File: src/rtl/inverter_ctrl.sv
// -----------------------------------------------------------------------------
// inverter_ctrl
// Issue sequencer for a pipelined DOM-masked GF(2^4) inverter.
//
// Each cycle it issues at most one masked nibble to the inverter, together with
// fresh randomness. An issue needs a valid input vector, a valid randomness word
// and a free credit. Results come back INV_LATENCY cycles later and go into an
// output FIFO. The inverter has no stall input, so every result must already
// have a FIFO slot when it arrives. The credit counter reserves that slot at
// issue time.
//
// Ports
//   ClkxCI, RstxBI          clock (rising edge), asynchronous active-low reset
//   InValidxSI/InReadyxSO   masked input handshake, _XxDI carries the shares
//   RndValidxSI/RndReadyxSO randomness handshake, RndxDI =
//                           {Bmul3,Bmul2,Bmul1,Zmul3,Zmul2,Zmul1}
//   OutValidxSO/OutReadyxSI result handshake, _QxDO is the FIFO head
//   IdlexSO                 no transaction in flight or buffered
//   _InvXxDO, _Zmul*xDO,
//   _Bmul*xDO               drive to the inverter (zero when nothing issues)
//   _InvQxDI                result shares from the inverter
// -----------------------------------------------------------------------------
module inverter_ctrl #(
    parameter int SHARES      = 2,
    parameter int INV_LATENCY = 2,
    parameter int RND_DLY     = 1,
    parameter int DEPTH       = 4,
    localparam int Z = SHARES * (SHARES - 1),
    localparam int B = 2 * SHARES,
    localparam int R = 3 * Z + 3 * B,
    localparam int W = 4 * SHARES
) (
    input  logic         ClkxCI,
    input  logic         RstxBI,
    input  logic         InValidxSI,
    output logic         InReadyxSO,
    input  logic [W-1:0] _XxDI,
    input  logic         RndValidxSI,
    output logic         RndReadyxSO,
    input  logic [R-1:0] RndxDI,
    output logic         OutValidxSO,
    input  logic         OutReadyxSI,
    output logic [W-1:0] _QxDO,
    output logic         IdlexSO,
    output logic [W-1:0] _InvXxDO,
    output logic [Z-1:0] _Zmul1xDO,
    output logic [Z-1:0] _Zmul2xDO,
    output logic [Z-1:0] _Zmul3xDO,
    output logic [B-1:0] _Bmul1xDO,
    output logic [B-1:0] _Bmul2xDO,
    output logic [B-1:0] _Bmul3xDO,
    input  logic [W-1:0] _InvQxDI
);

    localparam int CNT_W = $clog2(DEPTH + 1);
    localparam int PTR_W = (DEPTH > 1) ? $clog2(DEPTH) : 1;
    localparam int DW    = 2 * Z + 2 * B;

    // Credit and FIFO state
    logic [CNT_W-1:0]       cntReg;
    logic [CNT_W-1:0]       fifoCntReg;
    logic [PTR_W-1:0]       wrPtrReg;
    logic [PTR_W-1:0]       rdPtrReg;
    logic [W-1:0]           fifoMem [DEPTH];
    logic [INV_LATENCY-1:0] validPipeReg;

    logic pop;
    logic ok;
    logic issue;
    logic fifoWr;

    // Randomness for the later inverter stages: {Bmul3,Bmul2,Zmul3,Zmul2}
    logic [DW-1:0] dlyIn;
    logic [DW-1:0] dlyOut;

    // ------------------------------------------------------------------
    // Handshake and credit logic
    // ------------------------------------------------------------------
    assign OutValidxSO = (fifoCntReg != '0);
    assign pop         = OutValidxSO & OutReadyxSI;

    // A pop in this cycle frees a slot, so a full credit pool can still
    // accept. This keeps the throughput at one per cycle under a steady drain.
    assign ok = (cntReg < CNT_W'(DEPTH)) | pop;

    // Gating with RstxBI holds the readies and the inverter drive at zero
    // for the whole reset period, not only from the next edge.
    assign InReadyxSO  = RstxBI & RndValidxSI & ok;
    assign RndReadyxSO = RstxBI & InValidxSI & ok;
    assign issue       = RstxBI & InValidxSI & RndValidxSI & ok;

    assign IdlexSO = (cntReg == '0);

    always_ff @(posedge ClkxCI or negedge RstxBI) begin
        if (!RstxBI) begin
            cntReg <= '0;
        end else begin
            cntReg <= cntReg + CNT_W'(issue) - CNT_W'(pop);
        end
    end

    // ------------------------------------------------------------------
    // Inverter drive: first-stage operands are combinational on issue
    // ------------------------------------------------------------------
    always_comb begin
        _InvXxDO  = '0;
        _Zmul1xDO = '0;
        _Bmul1xDO = '0;
        dlyIn     = '0;
        if (issue) begin
            _InvXxDO  = _XxDI;
            _Zmul1xDO = RndxDI[Z-1:0];
            _Bmul1xDO = RndxDI[3*Z+B-1:3*Z];
            dlyIn     = {RndxDI[3*Z+3*B-1:3*Z+2*B],   // Bmul3
                         RndxDI[3*Z+2*B-1:3*Z+B],     // Bmul2
                         RndxDI[3*Z-1:2*Z],           // Zmul3
                         RndxDI[2*Z-1:Z]};            // Zmul2
        end
    end

    // The later-stage randomness is delayed to the stage that uses it. A
    // non-issue cycle loads zeros, so no word is ever presented twice.
    generate
        if (RND_DLY == 0) begin : g_noDly
            assign dlyOut = dlyIn;
        end else begin : g_dly
            logic [DW-1:0] dlyChainReg [RND_DLY];
            for (genvar gi = 0; gi < RND_DLY; gi++) begin : g_stage
                if (gi == 0) begin : g_head
                    always_ff @(posedge ClkxCI or negedge RstxBI) begin
                        if (!RstxBI) begin
                            dlyChainReg[gi] <= '0;
                        end else begin
                            dlyChainReg[gi] <= dlyIn;
                        end
                    end
                end else begin : g_body
                    always_ff @(posedge ClkxCI or negedge RstxBI) begin
                        if (!RstxBI) begin
                            dlyChainReg[gi] <= '0;
                        end else begin
                            dlyChainReg[gi] <= dlyChainReg[gi-1];
                        end
                    end
                end
            end
            assign dlyOut = dlyChainReg[RND_DLY-1];
        end
    endgenerate

    assign _Zmul2xDO = dlyOut[Z-1:0];
    assign _Zmul3xDO = dlyOut[2*Z-1:Z];
    assign _Bmul2xDO = dlyOut[2*Z+B-1:2*Z];
    assign _Bmul3xDO = dlyOut[2*Z+2*B-1:2*Z+B];

    // ------------------------------------------------------------------
    // In-flight tracking: the tail bit marks the cycle the result arrives
    // ------------------------------------------------------------------
    generate
        for (genvar gi = 0; gi < INV_LATENCY; gi++) begin : g_validPipe
            if (gi == 0) begin : g_head
                always_ff @(posedge ClkxCI or negedge RstxBI) begin
                    if (!RstxBI) begin
                        validPipeReg[gi] <= 1'b0;
                    end else begin
                        validPipeReg[gi] <= issue;
                    end
                end
            end else begin : g_body
                always_ff @(posedge ClkxCI or negedge RstxBI) begin
                    if (!RstxBI) begin
                        validPipeReg[gi] <= 1'b0;
                    end else begin
                        validPipeReg[gi] <= validPipeReg[gi-1];
                    end
                end
            end
        end
    endgenerate

    assign fifoWr = validPipeReg[INV_LATENCY-1];

    // ------------------------------------------------------------------
    // Output FIFO (circular). Credits guarantee a write never finds it full.
    // The head is read straight from the storage, so the inverter result
    // reaches _QxDO only after it has been registered.
    // ------------------------------------------------------------------
    always_ff @(posedge ClkxCI) begin
        if (fifoWr) begin
            fifoMem[wrPtrReg] <= _InvQxDI;
        end
    end

    always_ff @(posedge ClkxCI or negedge RstxBI) begin
        if (!RstxBI) begin
            wrPtrReg   <= '0;
            rdPtrReg   <= '0;
            fifoCntReg <= '0;
        end else begin
            if (fifoWr) begin
                wrPtrReg <= (wrPtrReg == PTR_W'(DEPTH - 1)) ? '0 : wrPtrReg + 1'b1;
            end
            if (pop) begin
                rdPtrReg <= (rdPtrReg == PTR_W'(DEPTH - 1)) ? '0 : rdPtrReg + 1'b1;
            end
            fifoCntReg <= fifoCntReg + CNT_W'(fifoWr) - CNT_W'(pop);
        end
    end

    assign _QxDO = fifoMem[rdPtrReg];

endmodule
File: config.mk
export PLATFORM = asap7
export DESIGN_NAME = inverter_ctrl
export DESIGN_NICKNAME = d
export VERILOG_FILES = /design/src/rtl/inverter_ctrl.sv
export SDC_FILE = /design/constraint.sdc
export NUM_CORES = 1
export LEC_CHECK = 0
export CAP_MARGIN = 20
export CORE_MARGIN = 0.75
export CORE_UTILIZATION = 56
export CORNER = TC
export CTS_CLUSTER_SIZE = 40
export DETAILED_ROUTE_END_ITERATION = 10
export DONT_BUFFER_PORTS = 1
export GPL_ROUTABILITY_DRIVEN = 0
export PLACE_DENSITY = 0.73
export SLEW_MARGIN = 20
export SYNTH_ARGS = -nofsm -noshare
export SYNTH_HDL_FRONTEND = slang
export SYNTH_SLANG_ARGS = --single-unit
export TNS_END_PERCENT = 20
File: constraint.sdc
# times in ps, capacitances in fF
create_clock -name ClkxCI -period 260 [get_ports ClkxCI]
set_input_delay 0 -clock ClkxCI [delete_from_list [all_inputs] [get_ports ClkxCI]]
set_output_delay 0 -clock ClkxCI [all_outputs]
set_load 1 [all_outputs]
======== Word-level counts from Yosys, hierarchy flattened ========
Memory sizes are Yosys's and may differ from the RTL's.
Index checks and enable logic that the tools add are counted.
word-level totals
  register bits ........................... 24
  bits in writable memories ............... 32
  bits of input ports ..................... 39
  output and inout bits ................... 38
  word-level logic and storage cells ...... 35
  memories ................................ 1
memory list
  memory   depth  bits a word  rd ports  clocked after memory_dff  write ports  line  source
  fifoMem  4      8            1         0                         1            64    logic [W-1:0] fifoMem [DEPTH];
operators by class
  $add $sub $neg .......................... 6
  order comparisons ....................... 1
  equal/unequal tests ..................... 2
  multiplexer cells ....................... 8
  bitwise logic cells ..................... 8
  reductions and logical operators ........ 2
operators by type and width
  operator                                                        count
  12-bit 2-to-1 mux                                               1
  8-bit 2-to-1 mux                                                1
  1-bit AND                                                       7
  3-bit by 1-bit adder with 3-bit output                          2
  2-bit 2-to-1 mux                                                3
  3-bit by 1-bit subtractor with 3-bit output                     2
  2-bit by 1-bit adder with 2-bit output (second input constant)  2
  2-bit equality test (second input constant)                     2
  4-bit 2-to-1 mux                                                1
  3-bit zero test                                                 1
  3-bit < comparator (second input constant)                      1
  3-bit nonzero test                                              1
  1-bit 2-to-1 mux                                                2
  1-bit OR                                                        1

======== Longest topological paths before layout ========
Gate-level depths: netlist of the first run.
  depth after elaboration ................. 6
  gate-level depth with buffers ........... 8
  depth with buffers taken out ............ 8

======== Least setup slack after synthesis of the first run ========
OpenSTA, ideal clock, no wires.
  kind .................................... register -> register
  start point ............................. register fifoCntReg[1]
  end point ............................... register cntReg[2]
  library setup time ...................... 18.9 ps
  arrival time ............................ 260.0 ps
  required time ........................... 241.1 ps
  path slack .............................. -18.9 ps
  stages on the path, launching flop included .. 8
  path buffers ............................ 0
  period minus slack after synthesis ...... 278.9 ps
  path through ............................ DFFASRHQNx1 > AND3x2 > OR3x1 > OA21x2 > NOR2x1 > FAx1 > XNOR2x2 > XNOR2x2
between the ends
  word-level cells in the longest chain between the ends .. 6
RTL lines
  item                                             line  source
  start, declared                                  61    logic [CNT_W-1:0] fifoCntReg;
  start signal, assigned                           206   fifoCntReg <= fifoCntReg + CNT_W'(fifoWr) - CNT_W'(pop);
  3-bit nonzero test (*)                           79    assign OutValidxSO = (fifoCntReg != '0);
  1-bit AND (*)                                    80    assign pop = OutValidxSO & OutReadyxSI;
  1-bit OR                                         84    assign ok = (cntReg < CNT_W'(DEPTH)) | pop;
  1-bit AND                                        90    assign issue = RstxBI & InValidxSI & RndValidxSI & ok;
  3-bit by 1-bit adder with 3-bit output           98    cntReg <= cntReg + CNT_W'(issue) - CNT_W'(pop);
  3-bit by 1-bit subtractor with 3-bit output (*)  98
  end signal, assigned                             98
  end, declared                                    60    logic [CNT_W-1:0] cntReg;
Mark *: on every way between the ends. The rest lies on a longest branch, timed or not.
A chain may end at the register's enable or synchronous reset.

======== Worst setup path in the final report of the first run ========
  start point ............................. register fifoCntReg[1]
  end point ............................... output _InvXxDO[2]
between the ends
  word-level cells in the longest chain between the ends .. 5
RTL lines
  item                line  source
  3-bit nonzero test  79
  1-bit AND           80
  1-bit OR            84
  1-bit AND           90
  8-bit 2-to-1 mux    110   if (issue) begin
  end, declared       45    output logic [W-1:0] _InvXxDO,
Every way passes these cells.

==> out/summary.txt, run 1 <==
Detailed-route DRC error count: 0
Max FO, Critical Path: 6
Worst vdd rail ir drop: 5.80 mV
Timing-limited maximum frequency: 3460 MHz
Max Buffers Root-to-Sink: 2
Power density over the cells: 22600 nW/um^2
Floorplan die area: 96.9 sq um
Sum of net half-perimeters after detailed placement: 396 um
Number of placement rows: 30
Start point of the worst min-delay path: OutReadyxSI
Static leakage power: 42.2 nW
Via total after detailed routing: 2767
Part of the Yosys area used for sequential elements: 47.3%
Run status: finished with violations
Filler cell count: 334
Width of the die: 9.84 um
Post-route core utilization: 76.3%
Detailed Route WL: 738 um
Relative area change from synthesis to final layout: 31.9%
Fraction of layout instances using a drive strength above 1: 49.5%
Total grt overflow: 0
Critical Path End Type: output pin
Violations in the final reports: negative hold slack, negative setup slack
Number of instances on the worst hold path: 2
Number of buffers created by CTS: 5
Count of warnings emitted by yosys: 1
Placed Instances: 357
CP Data Arrival Time: 289 ps
Worst Skew: 6.60 ps
Synthesis-stage register bit count: 56
Critical path type: reg -> out
Library cells used by synthesis: 23
# IOs: 77
Final number of max-transition violations: 0
Area inside the core boundary: 67.4 sq um
Number of nets with antenna violations after detailed routing: 0
Nets@finish: 462
Total cell area at the placement stage: 41.5 sq um
Area of the mapped netlist: 39.0 sq um
Period minus WS final: 289 ps
Worst Max-Slew Pin Slew: 104 ps
Final count of negative-setup-slack endpoints: 15
Setup repair after global routing missed its margin: yes
Mean cell area of the mapped netlist: 0.142 sq um
Via density: 5.74
Worst min-delay path endpoint: fifoCntReg[1]$_DFF_PN0_
Pin count of the biggest net entering global routing: 25
Required arrival time at the worst endpoint: 260 ps
Die span in y: 9.84 um
CP Launch Type: register
Clock Root Buffer: BUFx2_ASAP7_75t_R
Detailed Routing Iterations Pass 1: 4
Worst-skew pair later-pin latency: 59 ps
Final hold violation count: 3
Antenna cells: 0
Count of mapped cells out of synthesis: 275
Hold slack: -32.7 ps
Maximum level of the CTS H-tree: 2
Critical register-to-register path endpoint: cntReg[2]$_DFF_PN0_
Post-DR wirelength/cell: 1.53 um
Reg-to-reg startpoint: fifoCntReg[1]$_DFF_PN0_
Clock edge transition at the registers on the reported setup and hold paths: 46 ps
Count of buffers from port buffering: 0
Cells on worst reg2reg path: 8
Count of clock tree sinks: 56
Worst hold path class: in -> reg
CTS tree: done
Area of all placed cells without fillers: 51.4 sq um
Number of global-route vias before repair: 2713
Final period utilization: 111%
Wire length of the first global-routing pass: 1.12 mm
Max-cap violations: 0
Setup slack of the worst register-to-register path: -23 ps
Rel. slew slack: 67.5%
Worst slack after detailed placement: -7.95 ps
Overall global routing resource usage: 8.80%
Number of DRC markers in iteration 0: 84
Non-filler cells in the finished layout: 482
Starting density of the core: 57.9%
Least setup slack across all paths after layout: -28.8 ps
cells in the mapped netlist:
cell                     count  area (sq um)
DFFHQNx1_ASAP7_75t_R        32          9.33
NOR2x1_ASAP7_75t_R          25          2.19
AND3x2_ASAP7_75t_R           1         0.102
AO21x1_ASAP7_75t_R          32          2.80
TIEHIx1_ASAP7_75t_R          1        0.0437
INVx4_ASAP7_75t_R            1        0.0875
BUFx12f_ASAP7_75t_R          2         0.525
INVx1_ASAP7_75t_R           37          1.62
AND2x2_ASAP7_75t_R           8         0.700
FAx1_ASAP7_75t_R             2         0.408
XNOR2x2_ASAP7_75t_R          7          1.12
AND2x4_ASAP7_75t_R          20          2.92
AND3x1_ASAP7_75t_R           6         0.525
DFFASRHQNx1_ASAP7_75t_R     24          9.10
BUFx3_ASAP7_75t_R            7         0.612
OR3x1_ASAP7_75t_R            3         0.262
NAND2x1_ASAP7_75t_R         26          2.27
OAI21x1_ASAP7_75t_R          1         0.117
OA211x2_ASAP7_75t_R         10          1.17
OA21x2_ASAP7_75t_R          19          1.94
BUFx2_ASAP7_75t_R            7         0.510
XOR2x2_ASAP7_75t_R           3         0.481
BUFx6f_ASAP7_75t_R           1         0.146
worst max-delay path: stages, from the launching register on:
cell	delay, ps
DFFASRHQNx1_ASAP7_75t_R	72
AND3x4_ASAP7_75t_R	37
INVx4_ASAP7_75t_R	8
AND2x4_ASAP7_75t_R	18
BUFx6f_ASAP7_75t_R	15
OA21x2_ASAP7_75t_R	32
BUFx6f_ASAP7_75t_R	27
AND2x4_ASAP7_75t_R	19
cells by family after synthesis:
family                     share of synthesized area [%]
and+or+nand+nor                                     23.0
AOI/OAI and AO/OA                                   15.5
DFF                                                 47.3
buffers and inverters                               8.98
xor gates and xnor gates                            4.12
adders and majority gates                           1.05
other                                              0.112
report_power, final:
| part | internal [mW] | switching, mW | total [mW] |
|---|---|---|---|
| registers | 0.411 | 0.0820 | 0.493 |
| logic | 0.329 | 0.221 | 0.550 |
| clock network | 0.0383 | 0.0774 | 0.116 |
| total | 0.779 | 0.380 | 1.16 |
layout by cell type (no fill, tap or decap), types with 2 or more instances in the layout:
cell / count
TIEHIx1_ASAP7_75t_R: 24
BUFx2_ASAP7_75t_R: 118
AND2x2_ASAP7_75t_R: 4
AND3x1_ASAP7_75t_R: 6
AO21x1_ASAP7_75t_R: 32
BUFx6f_ASAP7_75t_R: 5
INVx1_ASAP7_75t_R: 38
DFFHQNx1_ASAP7_75t_R: 32
OA21x2_ASAP7_75t_R: 19
OR3x1_ASAP7_75t_R: 3
XNOR2x2_ASAP7_75t_R: 7
DFFASRHQNx1_ASAP7_75t_R: 24
NOR2x1_ASAP7_75t_R: 25
NAND2x1_ASAP7_75t_R: 26
XOR2x2_ASAP7_75t_R: 3
AND2x4_ASAP7_75t_R: 24
BUFx3_ASAP7_75t_R: 14
FAx1_ASAP7_75t_R: 2
OA211x2_ASAP7_75t_R: 10
worst max path at each step:
stage | start | endpoint | slack (ps) | cells past startpoint
after floorplan | fifoCntReg[1]$_DFF_PN0_ | cntReg[2]$_DFF_PN0_ | -18 | 7
after global placement | fifoCntReg[0]$_DFF_PN0_ | cntReg[2]$_DFF_PN0_ | -4 | 7
after global routing | fifoCntReg[1]$_DFF_PN0_ | _InvXxDO[5] | -39 | 7
after detailed placement | fifoCntReg[1]$_DFF_PN0_ | cntReg[2]$_DFF_PN0_ | -8 | 7
final | fifoCntReg[1]$_DFF_PN0_ | _InvXxDO[2] | -29 | 7
after CTS | fifoCntReg[1]$_DFF_PN0_ | _Bmul1xDO[0] | -28 | 7
state kept, by name, indices dropped and copies added, names as in the netlist:
name / cells
rdPtrReg: 2
fifoCntReg: 3
fifoWr: 1
wrPtrReg: 2
dlyOut: 12
validPipeReg: 1
fifoMem: 32
cntReg: 3
what timing repair did:
item	CTS	global route
resized for setup	14	0
setup buffers	3	0
hold endpoints to repair	76	9
pin swaps	8	10
hold buffers	101	12
cloned	1	0
setup endpoints to repair	15	30
per-layer routing:
| metal | routed length [um] | GRT usage (%) | vias to the layer above |
|---|---|---|---|
| M1 | - | - | 1114 |
| M2 | 258 | 17.8 | 1444 |
| M3 | 383 | 18.9 | 174 |
| M4 | 68 | 3.50 | 35 |
| M5 | 28 | 2.57 | 0 |
| M6 | 0 | 0 | 0 |
| M7 | 0 | 0 | - |
area by class of cell:
type                       instances  area (sq um)  area share (%)
clock buffer                       6         0.569            1.11
clock inverter                     2         0.117           0.227
inverter                          38          1.71            3.32
multi-input combinational        163          17.3            33.7
sequential                        56          18.4            35.8
tap                               60          1.75            3.40
tie                               24          1.05            2.04
timing repair buffer             133          10.5            20.3
metrics by stage:
step	setup TNS, ps	power, mW
CTS	-394	1.15
finish	-409	1.16
floorplan	-18.3	0.926
detailed placement	-7.95	0.976
global placement	-3.72	0.971
global route	-604	1.20
(Power assumes the default switching activity.)
==> inputs of run 2 (changes only) <==
--- a/config.mk
+++ b/config.mk
@@ -7,13 +7,13 @@
 export LEC_CHECK = 0
 export CAP_MARGIN = 20
 export CORE_MARGIN = 0.75
-export CORE_UTILIZATION = 56
+export CORE_UTILIZATION = 61
 export CORNER = TC
 export CTS_CLUSTER_SIZE = 40
 export DETAILED_ROUTE_END_ITERATION = 10
 export DONT_BUFFER_PORTS = 1
 export GPL_ROUTABILITY_DRIVEN = 0
-export PLACE_DENSITY = 0.73
+export PLACE_DENSITY = 0.75
 export SLEW_MARGIN = 20
 export SYNTH_ARGS = -nofsm -noshare
 export SYNTH_HDL_FRONTEND = slang
==> constraint.sdc (replaced) <==
# times in ps, capacitances in fF
create_clock -name ClkxCI -period 275 [get_ports ClkxCI]
set_input_delay 0 -clock ClkxCI [delete_from_list [all_inputs] [get_ports ClkxCI]]
set_output_delay 0 -clock ClkxCI [all_outputs]
set_load 1 [all_outputs]
==> out/summary.txt, run 2 (synthesized netlist as in run 1, its figures left out) <==
Area inside the core boundary: 62.2 sq um
Hold slack: 1.50 ps
Timing-limited maximum frequency: 3520 MHz
Overall power: 1.14 mW
Pin count of the biggest net entering global routing: 34
Most frequent cells in the layout: BUFx2_ASAP7_75t_R (127), INVx1_ASAP7_75t_R (37), AO21x1_ASAP7_75t_R (32), DFFHQNx1_ASAP7_75t_R (32), NAND2x1_ASAP7_75t_R (26)
Fraction of power spent switching nets: 33.2%
Storage cell area: 18.4 sq um
Overall global routing resource usage: 10.3%
Width of the die: 9.49 um
Max FO, Critical Path: 7
Worst-skew pair later-pin latency: 59 ps
Global routing M3 resource utilization: 21.7%
Clock edge transition at the registers on the reported setup and hold paths: 51 ps
Clock Root Buffer: BUFx2_ASAP7_75t_R
Net switching component of the power: 0.377 mW
Slowest stage cell, crit path: DFFASRHQNx1_ASAP7_75t_R
Internal power: 0.759 mW
Multi-input logic area: 17.3 sq um
Area of all placed cells without fillers: 51.7 sq um
# IOs: 77
Wire length of the first global-routing pass: 1.17 mm
Total grt overflow: 0
Number of nets with antenna violations after detailed routing: 0
Worst Max-Slew Pin Slew: 105 ps
Clock network power share: 9.8%
Most common cell after layout, fill and taps aside: BUFx2_ASAP7_75t_R
Floorplan die area: 90.1 sq um
Via total after detailed routing: 2895
Number of DRC markers in iteration 0: 57
Rel. slew slack: 67.3%
Peak-usage layer in the global routing report: M3
Starting density of the core: 62.7%
Final period utilization: 103%
Final count of negative-setup-slack endpoints: 15
Number of global-route vias before repair: 2596
Number of buffers created by CTS: 5
Detailed-route DRC error count: 0
Count of buffers from port buffering: 0
Worst hold path class: in -> reg
Max-cap violations: 0
Antenna cells: 0
Flip-flop count of the largest register after layout: 32
Post-route core utilization: 83.2%
Violations in the final reports: negative setup slack
Nets@finish: 468
Maximum level of the CTS H-tree: 2
Placed Instances: 351
Static leakage power: 42.1 nW
Total cell area at the placement stage: 41.0 sq um
Worst slack after detailed placement: 1.93 ps
Final hold violation count: 0
Critical path type: reg -> out
Critical Path End Type: output pin
Required arrival time at the worst endpoint: 275 ps
Sum of net half-perimeters after detailed placement: 397 um
Worst Skew: 7.03 ps
Max Buffers Root-to-Sink: 2
Worst vdd rail ir drop: 7.01 mV
Post-DR wirelength/cell: 1.70 um
Non-filler cells in the finished layout: 486
Biggest cell delay along the critical path: 72 ps
Relative area change from synthesis to final layout: 32.7%
Detailed Route WL: 825 um
Number of placement rows: 29
CP Launch Type: register
Final number of max-transition violations: 0
Least setup slack across all paths after layout: -9.26 ps
Setup repair after global routing missed its margin: yes
M2 usage in global routing: 21.1%
Filler cell count: 238
M4 capacity usage during global routing: 3.13%
Setup TNS Final: -102 ps
Share of total power in sequential cells: 41.1%
Count of clock tree sinks: 56
CTS tree: done
Power density over the cells: 22000 nW/um^2
CP Data Arrival Time: 284 ps
Via density: 5.96
Fraction of layout instances using a drive strength above 1: 50.5%
Portion of total power attributed to combinational logic: 49.0%
Detailed Routing Iterations Pass 1: 4
Run status: finished with violations
Register ranked first by flip-flop count: fifoMem
Period minus WS final: 284 ps
Die span in y: 9.49 um
Ordered list of cells on the worst path: AND3x4 > INVx4 > AND2x4 > BUFx6f > OA21x2 > BUFx6f > AND2x4
==> run 2: changes by cell type in the layout (fill, tap and decap cells not counted) <==
cell	previous run	this run
BUFx4f_ASAP7_75t_R	0	2
BUFx8_ASAP7_75t_R	0	1
INVx1_ASAP7_75t_R	38	37
INVx3_ASAP7_75t_R	1	0
BUFx2_ASAP7_75t_R	118	127
INVx4_ASAP7_75t_R	1	2
BUFx3_ASAP7_75t_R	14	12
BUFx6f_ASAP7_75t_R	5	3
BUFx10_ASAP7_75t_R	1	0
==> run 2: worst paths after layout <==
check	startpoint	endpoint	slack, ps	cells past startpoint
hold / removal	RndxDI[10]	dlyOut[4]$_DFF_PN0_	2	5
setup / recovery	fifoCntReg[1]$_DFF_PN0_	_InvXxDO[0]	-9	7
min in group asynchronous	RstxBI	dlyOut[8]$_DFF_PN0_	12	5
setup reg to reg	fifoCntReg[1]$_DFF_PN0_	cntReg[2]$_DFF_PN0_	-8	8
hold reg to reg	validPipeReg[0]$_DFF_PN0_	fifoWr$_DFF_PN0_	45	1
max in group asynchronous	RstxBI	rdPtrReg[1]$_DFFE_PN0P_	230	5
==> run 2: layer usage <==
metal,up-vias,wire length [um]
M3,203,446
M5,0,50
M4,58,87
M7,-,0
M2,1508,240
M1,1126,-
M6,0,0
==> run 2: timing repair <==
| item | CTS | global route |
|---|---|---|
| setup endpoints to repair | 15 | 31 |
| hold buffers | 101 | 20 |
| gates resized for setup | 11 | 5 |
| pin swaps | 9 | 8 |
| cloned | 2 | 0 |
| setup buffers | 3 | 1 |
| endpoints found under the hold margin | 75 | 12 |
==> run 2: critical path, delay by kind of cell (launching register included) <==
family / cells / cell delay, ps
buf+inv: 3 / 48
compound gates: 1 / 29
flops: 1 / 72
simple gates: 3 / 76
==> run 2: power by group through the flow <==
stage | registers (mW) | logic [mW] | clock network [mW]
after floorplan | 0.470 | 0.406 | 0
final | 0.467 | 0.557 | 0.112
after global placement | 0.474 | 0.436 | 0
after global routing | 0.474 | 0.584 | 0.117
after CTS | 0.465 | 0.539 | 0.111
after detailed placement | 0.474 | 0.441 | 0
==> run 2: cell type report <==
type / instances / share of cell area [%]
flip-flops and latches: 56 / 35.6
inverters: 38 / 3.30
clock inverters: 1 / 0.169
tie cells: 24 / 2.03
repair buffers: 139 / 20.9
clock buffers: 7 / 1.18
multi-input cells: 163 / 33.5
well taps: 58 / 3.27
